`config.mk`:
```
export PLATFORM = ihp-sg13g2
export DESIGN_NAME = sprite_blitter_flat
export DESIGN_NICKNAME = d
export VERILOG_FILES = /design/src/rtl/sprite_blitter_if.sv /design/src/rtl/sprite_blitter.sv /design/src/flat_wrapper.sv
export SDC_FILE = /design/constraint.sdc
export NUM_CORES = 1
export LEC_CHECK = 0
export BUFFER_PORTS_ARGS = -buffer_cell sg13g2_buf_2
export CORE_MARGIN = 24
export CORE_UTILIZATION = 40
export DETAILED_ROUTE_END_ITERATION = 7
export GPL_TIMING_DRIVEN = 0
export PLACE_DENSITY = 0.66
export SETUP_SLACK_MARGIN = 0.02
export SLEW_MARGIN = 30
export SYNTH_ARGS = -nofsm -noshare
export SYNTH_HDL_FRONTEND = slang
export SYNTH_SLANG_ARGS = --single-unit
```
`constraint.sdc`:
```
create_clock -name Clk -period 3.1 [get_ports Clk]
set_input_delay 0.465 -clock Clk [delete_from_list [all_inputs] [get_ports Clk]]
set_output_delay 0.465 -clock Clk [all_outputs]
set_load 0.01 [all_outputs]
```
`src/rtl/sprite_blitter_if.sv`:
```
// Command, sprite-ROM and frame-buffer signals of the sprite blitter.
// A command transfers on a rising Clk edge where cmd_valid and cmd_ready are both 1;
// cmd_ready is high only while the blitter is idle, and cmd_valid while busy is dropped.
interface sprite_blitter_if #(
    parameter int SPR_ID_W = 4,
    parameter int PIX_W    = 10
);
    logic                        cmd_valid;
    logic                        cmd_ready;
    logic                        cmd_clear;
    logic [10:0]                 cmd_x;
    logic [10:0]                 cmd_y;
    logic [SPR_ID_W-1:0]         cmd_sprite_id;
    logic [7:0]                  cmd_color;
    logic                        busy;
    logic                        done;
    logic [SPR_ID_W+PIX_W-1:0]   spr_rom_addr;
    logic [7:0]                  spr_rom_data;
    logic [7:0]                  fb_data;
    logic [18:0]                 fb_wraddress;
    logic                        fb_we;

    modport master (
        output cmd_valid, cmd_clear, cmd_x, cmd_y, cmd_sprite_id, cmd_color, spr_rom_data,
        input  cmd_ready, busy, done, spr_rom_addr, fb_data, fb_wraddress, fb_we
    );

    modport slave (
        input  cmd_valid, cmd_clear, cmd_x, cmd_y, cmd_sprite_id, cmd_color, spr_rom_data,
        output cmd_ready, busy, done, spr_rom_addr, fb_data, fb_wraddress, fb_we
    );
endinterface

```
`src/rtl/sprite_blitter.sv`:
```
// Frame-buffer writer: CLEAR fills the screen with one colour, BLIT copies a sprite
// from ROM with screen clipping and a transparent colour key.
module sprite_blitter #(
    parameter int         SCREEN_W    = 640,
    parameter int         SCREEN_H    = 480,
    parameter int         SPR_W       = 32,
    parameter int         SPR_H       = 32,
    parameter int         SPR_ID_W    = 4,
    parameter logic [7:0] TRANSPARENT = 8'hE3
) (
    input  logic             Clk,
    input  logic             Reset_n,
    sprite_blitter_if.slave  bus,
    output logic [1:0]       dbg_state
);
    localparam int PIX_W = $clog2(SPR_W * SPR_H);
    localparam int COL_W = $clog2(SPR_W);
    localparam int ROW_W = PIX_W - COL_W;

    localparam logic [18:0]        LAST_ADDR = 19'(SCREEN_W * SCREEN_H - 1);
    localparam logic [PIX_W-1:0]   LAST_PIX  = PIX_W'(SPR_W * SPR_H - 1);
    localparam logic [PIX_W-1:0]   ONE_PIX   = PIX_W'(1);
    localparam logic signed [11:0] X_MAX     = 12'(SCREEN_W - 1);
    localparam logic signed [11:0] Y_MAX     = 12'(SCREEN_H - 1);

    typedef enum logic [1:0] {
        S_IDLE  = 2'd0,
        S_CLEAR = 2'd1,
        S_BLIT  = 2'd2,
        S_DRAIN = 2'd3
    } state_t;

    state_t                state;
    logic [10:0]           x_q;
    logic [10:0]           y_q;
    logic [SPR_ID_W-1:0]   id_q;
    logic [PIX_W-1:0]      idx;
    logic [PIX_W-1:0]      p2;
    logic                  v2;
    logic                  tail;

    // p2 is the pixel whose ROM byte is on spr_rom_data this cycle.
    logic [COL_W-1:0]      c2;
    logic [ROW_W-1:0]      r2;
    logic signed [11:0]    sx;
    logic signed [11:0]    sy;
    logic                  on_screen;
    logic                  pix_write;
    logic [18:0]           pix_addr;

    assign c2 = p2[COL_W-1:0];
    assign r2 = p2[PIX_W-1:COL_W];
    assign sx = $signed({x_q[10], x_q}) + $signed({{(12-COL_W){1'b0}}, c2});
    assign sy = $signed({y_q[10], y_q}) + $signed({{(12-ROW_W){1'b0}}, r2});
    assign on_screen = (sx >= 12'sd0) && (sx <= X_MAX) && (sy >= 12'sd0) && (sy <= Y_MAX);
    assign pix_write = v2 && (bus.spr_rom_data != TRANSPARENT) && on_screen;
    // Constant multiply by 640 reduces to (sy<<9)+(sy<<7); only used when on_screen.
    assign pix_addr  = 19'(sy) * 19'(SCREEN_W) + 19'(sx);

    assign dbg_state = state;

    always_ff @(posedge Clk or negedge Reset_n) begin
        if (!Reset_n) begin
            state            <= S_IDLE;
            bus.cmd_ready    <= 1'b1;
            bus.busy         <= 1'b0;
            bus.done         <= 1'b0;
            bus.fb_we        <= 1'b0;
            bus.fb_data      <= 8'd0;
            bus.fb_wraddress <= 19'd0;
            bus.spr_rom_addr <= '0;
            x_q              <= 11'd0;
            y_q              <= 11'd0;
            id_q             <= '0;
            idx              <= '0;
            p2               <= '0;
            v2               <= 1'b0;
            tail             <= 1'b0;
        end else begin
            bus.done <= 1'b0;
            case (state)
                S_IDLE: begin
                    bus.fb_we <= 1'b0;
                    v2        <= 1'b0;
                    if (bus.cmd_valid) begin
                        bus.cmd_ready <= 1'b0;
                        bus.busy      <= 1'b1;
                        x_q           <= bus.cmd_x;
                        y_q           <= bus.cmd_y;
                        id_q          <= bus.cmd_sprite_id;
                        if (bus.cmd_clear) begin
                            state            <= S_CLEAR;
                            bus.fb_we        <= 1'b1;
                            bus.fb_wraddress <= 19'd0;
                            bus.fb_data      <= bus.cmd_color;
                        end else begin
                            state            <= S_BLIT;
                            idx              <= '0;
                            bus.spr_rom_addr <= {bus.cmd_sprite_id, {PIX_W{1'b0}}};
                        end
                    end
                end
                S_CLEAR: begin
                    if (bus.fb_wraddress == LAST_ADDR) begin
                        state         <= S_IDLE;
                        bus.fb_we     <= 1'b0;
                        bus.done      <= 1'b1;
                        bus.cmd_ready <= 1'b1;
                        bus.busy      <= 1'b0;
                    end else begin
                        bus.fb_wraddress <= bus.fb_wraddress + 19'd1;
                    end
                end
                S_BLIT: begin
                    v2        <= 1'b1;
                    p2        <= idx;
                    bus.fb_we <= pix_write;
                    if (pix_write) begin
                        bus.fb_wraddress <= pix_addr;
                        bus.fb_data      <= bus.spr_rom_data;
                    end
                    if (idx == LAST_PIX) begin
                        state <= S_DRAIN;
                        tail  <= 1'b0;
                    end else begin
                        idx              <= idx + ONE_PIX;
                        bus.spr_rom_addr <= {id_q, idx + ONE_PIX};
                    end
                end
                S_DRAIN: begin
                    // Two cycles: last ROM byte arrives, then its write is presented.
                    v2        <= 1'b0;
                    tail      <= 1'b1;
                    bus.fb_we <= pix_write;
                    if (pix_write) begin
                        bus.fb_wraddress <= pix_addr;
                        bus.fb_data      <= bus.spr_rom_data;
                    end
                    if (tail) begin
                        state         <= S_IDLE;
                        bus.done      <= 1'b1;
                        bus.cmd_ready <= 1'b1;
                        bus.busy      <= 1'b0;
                    end
                end
                default: state <= S_IDLE;
            endcase
        end
    end
endmodule

```
`src/flat_wrapper.sv`:
```
// flat-port wrapper written by rule: the top's interface ports become plain ports
module sprite_blitter_flat 
#(
    parameter int         SCREEN_W    = 640,
    parameter int         SCREEN_H    = 480,
    parameter int         SPR_W       = 32,
    parameter int         SPR_H       = 32,
    parameter int         SPR_ID_W    = 4,
    parameter logic [7:0] TRANSPARENT = 8'hE3
)
  (Clk, Reset_n, dbg_state, bus_cmd_valid, bus_cmd_clear, bus_cmd_x, bus_cmd_y, bus_cmd_sprite_id, bus_cmd_color, bus_spr_rom_data, bus_cmd_ready, bus_busy, bus_done, bus_spr_rom_addr, bus_fb_data, bus_fb_wraddress, bus_fb_we);
  sprite_blitter_if #(.SPR_ID_W(SPR_ID_W)) bus_i ();
  input  logic Clk;
  input  logic Reset_n;
  output logic [1:0] dbg_state;
  input wire logic [$bits(bus_i.cmd_valid)-1:0] bus_cmd_valid;
  input wire logic [$bits(bus_i.cmd_clear)-1:0] bus_cmd_clear;
  input wire logic [$bits(bus_i.cmd_x)-1:0] bus_cmd_x;
  input wire logic [$bits(bus_i.cmd_y)-1:0] bus_cmd_y;
  input wire logic [$bits(bus_i.cmd_sprite_id)-1:0] bus_cmd_sprite_id;
  input wire logic [$bits(bus_i.cmd_color)-1:0] bus_cmd_color;
  input wire logic [$bits(bus_i.spr_rom_data)-1:0] bus_spr_rom_data;
  output wire logic [$bits(bus_i.cmd_ready)-1:0] bus_cmd_ready;
  output wire logic [$bits(bus_i.busy)-1:0] bus_busy;
  output wire logic [$bits(bus_i.done)-1:0] bus_done;
  output wire logic [$bits(bus_i.spr_rom_addr)-1:0] bus_spr_rom_addr;
  output wire logic [$bits(bus_i.fb_data)-1:0] bus_fb_data;
  output wire logic [$bits(bus_i.fb_wraddress)-1:0] bus_fb_wraddress;
  output wire logic [$bits(bus_i.fb_we)-1:0] bus_fb_we;
  assign bus_i.cmd_valid = bus_cmd_valid;
  assign bus_i.cmd_clear = bus_cmd_clear;
  assign bus_i.cmd_x = bus_cmd_x;
  assign bus_i.cmd_y = bus_cmd_y;
  assign bus_i.cmd_sprite_id = bus_cmd_sprite_id;
  assign bus_i.cmd_color = bus_cmd_color;
  assign bus_i.spr_rom_data = bus_spr_rom_data;
  assign bus_cmd_ready = bus_i.cmd_ready;
  assign bus_busy = bus_i.busy;
  assign bus_done = bus_i.done;
  assign bus_spr_rom_addr = bus_i.spr_rom_addr;
  assign bus_fb_data = bus_i.fb_data;
  assign bus_fb_wraddress = bus_i.fb_wraddress;
  assign bus_fb_we = bus_i.fb_we;
  sprite_blitter #(.SCREEN_W(SCREEN_W), .SCREEN_H(SCREEN_H), .SPR_W(SPR_W), .SPR_H(SPR_H), .SPR_ID_W(SPR_ID_W), .TRANSPARENT(TRANSPARENT)) u_core (.Clk(Clk), .Reset_n(Reset_n), .bus(bus_i), .dbg_state(dbg_state));
endmodule
```
-- Word level (Yosys, flattened, before mapping)
Cells that the tools add are included.
- bits in registers: 95
- bits of input ports: 46
- output and inout bits: 47
- logic and storage cells: 100
- $add $sub $neg: 5
- multiply operators: 1
- $lt $le $gt $ge: 4
- equality and inequality tests: 15
- mux-type cells: 40
- reduce and logical (&&, ||, !) cells: 20
- operators with widths (cell ; number):
    two-way mux 19 bit ; 4
    case mux 19 bit (3 select lines) ; 1
    two-way mux 14 bit ; 3
    two-way mux 10 bit ; 3
    case mux 14 bit (2 select lines) ; 1
    adder 11 x 6 -> 12 bit ; 2
    >= comparator 12 x 1 -> 1 bit (second input constant) ; 2
    two-way mux 8 bit ; 3
    case mux 10 bit (2 select lines) ; 1
    AND reduction 4 bit ; 5
    adder 19 x 1 -> 19 bit (second input constant) ; 1
    adder 19 x 12 -> 19 bit ; 1
    == test 19 bit (second input constant) ; 1
    case mux 8 bit (2 select lines) ; 1
    <= comparator 12 x 10 -> 1 bit (second input constant) ; 1
    <= comparator 12 x 11 -> 1 bit (second input constant) ; 1
    multiplier 12 x 4 -> 12 bit (second input constant) ; 1
    two-way mux 1 bit ; 11
    adder 10 x 1 -> 10 bit (second input constant) ; 1
    == test 10 bit (second input constant) ; 1
    two-way mux 2 bit ; 5
    != test 2 bit (second input constant) ; 5
    case mux 1 bit (3 select lines) ; 3
    != test 2 x 1 -> 1 bit (second input constant) ; 4
    11 further kinds ; 23

-- Longest topological paths before layout
- word-level depth: 8
- depth in mapped cells: 17
- mapped depth without buffers: 13

-- Worst setup path after synthesis
OpenSTA, ideal clock, no wires.
- path type: register to register
- from: register u_core.y_q[1]
- to: register, netlist name u_core.bus.fb_wraddress[16]
- setup time: 133 ps
- data arrival time: 2161 ps
- required time: 2967 ps
- slack: 805 ps
- stages on the path, launching flop included: 15
- path buffers: 2
- clock period less this slack: 2295 ps
- cells stage by stage: dfrbpq_1 > buf_8 > nand2_1 > a221oi_1 > or3_1 > buf_2 > mux2_1 > xnor2_1 > xor2_1 > nand4_1 > a221oi_1 > and3_1 > and3_1 > or3_1 > nand4_1
- cells in the longest elaborated chain, start to end: 7
- elaborated cells between the ends (all ways): 12
- classes of those cells: add/sub (2); mul (1); order compare (2); eq/ne (1); mux (2); reduce/logical (4)
- RTL lines (element ; RTL line ; text):
    start, declared ; sprite_blitter.sv:35 ; logic [10:0] y_q;
    start signal, assigned ; sprite_blitter.sv:89 ; y_q <= bus.cmd_y;
    adder 11 x 6 -> 12 bit * ; sprite_blitter.sv:54 ; assign sy = $signed({y_q[10], y_q}) + $signed({{(12-ROW_W){1'b0}}, r2});
    branches (longest 6 deep; another with adder 19 x 12 -> 19 bit) ; - ;
Mark *: on every way between the ends. The select of a mux whose other input is x is not followed.
A chain may end at the register's enable or synchronous reset.

-- Worst setup path after layout
- from: register u_core.y_q[1]
- to: register, netlist name u_core.bus.fb_wraddress[16]
- cells in the longest elaborated chain, start to end: 7
- elaborated cells between the ends (all ways): 12
- classes of those cells: add/sub (2); mul (1); order compare (2); eq/ne (1); mux (2); reduce/logical (4)
- RTL lines (element ; RTL line):
    adder 11 x 6 -> 12 bit * ; sprite_blitter.sv:54
    branches (longest 6 deep; another with adder 19 x 12 -> 19 bit) ; -
Marks and branches as above.

==> metrics <==
status finished, violations left; failing checks max-fanout violations; die area between 40000 and 50000 sq um; initial antenna violation count 0; GRT Util Overall under 10%; initial detailed-routing violation count 275; top post-synthesis cells by count dfrbpq_1 (85), o21ai_1 (81), nand2_1 (79); max_slew headroom between 80% and 90%; final core occ 48.4%; ratio of final minimum period to clock period just over 90%; chip height 218 um; highest clock rate ~0.35 GHz; fin. max-slew vios 0; most frequent cell after synthesis dfrbpq_1; Layout fillers around 1700; # H-tree levels 4; mapped cell area around 12000 sq um; worst-case clock buffer depth 2; delay-heaviest family, CP simple AND/OR/NAND/NOR gates; P&R area growth vs syn 18.2%; ys flop type dfrbpq_1; cell row count 44; final hold viol count 0; TAP cells 0; Skew-Pair Late Insertion Delay approximately 300 ps; Worst Path Buf+Inv 4; global-route wire length before repair 40800 um; largest family of logic cells by synthesized area simple AND/OR/NAND/NOR gates; Die Width approximately 220 um; simple-gate share of the synthesized area about a quarter; CTS tree built; wire length per cell 26.1 um; post-route cell area 13700 sq um; cts bufs inserted 17; largest net degree at the start of global routing 17; Critical Path Source Type flop; via/cell ratio around 6.1; io pins 93; dominant cells by area after synthesis dfrbpq_1 (36%), mux2_1 (7.7%), o21ai_1 (6.4%); CP arrival between 3000 and 4000 ps; Worst path slowest cell nor3_1; vias in the first global route 6367; Yosys top cell area share 36.0%; core box area ~28000 sq um; Layout Cells excl Fill 1001; PwrDens around 520 nW/um^2; max-fanout violation count 1; RSZ-0062 raised after global routing yes; detailed-route DRC error count 0; MaxCap Viol Count 0; DR vias slightly above 6000; Pleak 985 nW; routability cong. ~0.51; number of antenna cells inserted 0; total nets after synthesis between 800 and 900; Fin Hold WS ~280 ps; Final Power a little over 7 mW; Mapped Cells approximately 800; root buffer cell buf_8; GR Overflow Total 0; Setup TNS Final 0 ps; Compound-Gate Fraction of Synth Area 18.4%; Sink Count 85; input/output buffers 92; drt first pass iters 4; dpl cells around 1000; VDD IR-drop max slightly above 8 mV; CP peak stage delay 240 ps; setup ws final 245 ps; kind of critical path reg2reg; mean area per synthesized cell between 10 and 15 sq um; slew at the pin closest to its max-slew limit around 350 ps; Worst-path clk slew around 30 ps; HPWL after DPL around 21000 um; Setup violations, final 0; Crit Path Max Fanout 8; Cell variety after synth 33; pre-CTS WS roughly 34 ps; share of cells above drive strength 1 around 13%; Worst Hold Class reg2reg; crit path capture type flop; placed inst area about 13000 sq um; final critical-path required period ~2900 ps; clk_skew around 7.4 ps; fraction of synthesized area in multiplexers just under 8%; post-synth top area cell dfrbpq_1; crit-path cells buf_8 > a22oi_1 > or3_1 > buf_8 > buf_1 > a22oi_1 > nor3_1 > nand4_1 > and3_1 > xor2_1 > nand4_1 > a221oi_1 > buf_2 > and3_1 > and3_1 > or3_1 > nand4_1; Synth Warn # 1; nets roughly 1000; Routed Antenna Nets 0; final WL around 26000 um; worst endpoint required time between 3000 and 4000 ps; Seq/Total Area, Yosys between 30% and 40%; FF+latch count, synth 85; xor/xnor cell area share of the yosys netlist 7.53%; Initial Util ~41%
[where the power goes]
group / internal [mW] / switching (mW)
Sequential: 2.04 / 0.176
Clock: 0.783 / 0.365
Combinational: 1.58 / 2.11
Total: 4.40 / 2.65
[tightest hold or removal path, stage by stage (launching register included)]
cell and delay (ps):
dfrbpq_1 170, nand2_1 30, o21ai_1 40
[flip-flops by register name, summed over array words and instances, names as in the netlist, 2 cells and up]
signal / flops
u_core.bus.spr_rom_addr: 5
u_core.id_q: 4
u_core.idx: 9
u_core.dbg_state: 2
u_core.bus.fb_data: 8
u_core.p2: 10
u_core.y_q: 11
u_core.bus.fb_wraddress: 19
u_core.x_q: 11
[placed cells by master, fill, tap and decap left out, drive strengths merged, types with 5 or more instances in the layout]
master and instances:
and3 11, xnor2 44, nor4 7, xor2 16
or2 7, a221oi 16, nand2b 10, nand3b 5
buf 237, a21oi 68, a22oi 25, mux2 49
and2 27, and4 8, dfrbpq 85, nor3 16
a21o 21, inv 43, nand4 15, nand3 26
or3 9, nor2 77, nand2 81, o21ai 81
nor2b 15
[cells by family after synthesis]
family	count (synthesis)
flops	85
compound gates	211
buf+inv	98
xor+xnor	60
mux	49
simple gates	316
[final cells by class]
| class | instances | area, sq um | share of cell area, % |
|---|---|---|---|
| multi-input cells | 636 | 6670 | 48.8 |
| flip-flops and latches | 85 | 4160 | 30.4 |
| repair buffers | 154 | 1300 | 9.50 |
| clock buffers | 17 | 749 | 5.48 |
| plain buffers | 66 | 561 | 4.10 |
| inverters | 32 | 174 | 1.27 |
| clock inverters | 11 | 59.9 | 0.438 |
[worst paths after layout]
path | startpoint | to | slack (ps) | cells after the start
max | u_core.y_q[1] | u_core.bus.fb_wraddress[16] | 240 | 17
min | u_core.bus.fb_data[4] | u_core.bus.fb_data[4] | 280 | 2
max reg2reg | u_core.y_q[1] | u_core.bus.fb_wraddress[16] | 240 | 17
min reg2reg | u_core.bus.fb_data[4] | u_core.bus.fb_data[4] | 280 | 2
max in group asynchronous | Reset_n | u_core.p2[6] | 1770 | 5
min in group asynchronous | Reset_n | u_core.y_q[10] | 670 | 2
[repair_timing]
action / in CTS / in global routing
hold buffers: 0 / 0
setup endpoints to repair: 1 / 18
resized for setup: 1 / 6
setup buffers: 0 / 2
pin swaps: 0 / 2
[per-layer routing]
metal | vias up | wire (um) | track usage (%)
Metal2 | 2771 | 13400 | 17.2
Metal1 | 3271 | - | -
Metal4 | 2 | 406 | 0
Metal5 | - | 18 | 0
Metal3 | 101 | 12300 | 12.5
No activity file was read; power rests on OpenSTA's default activity.
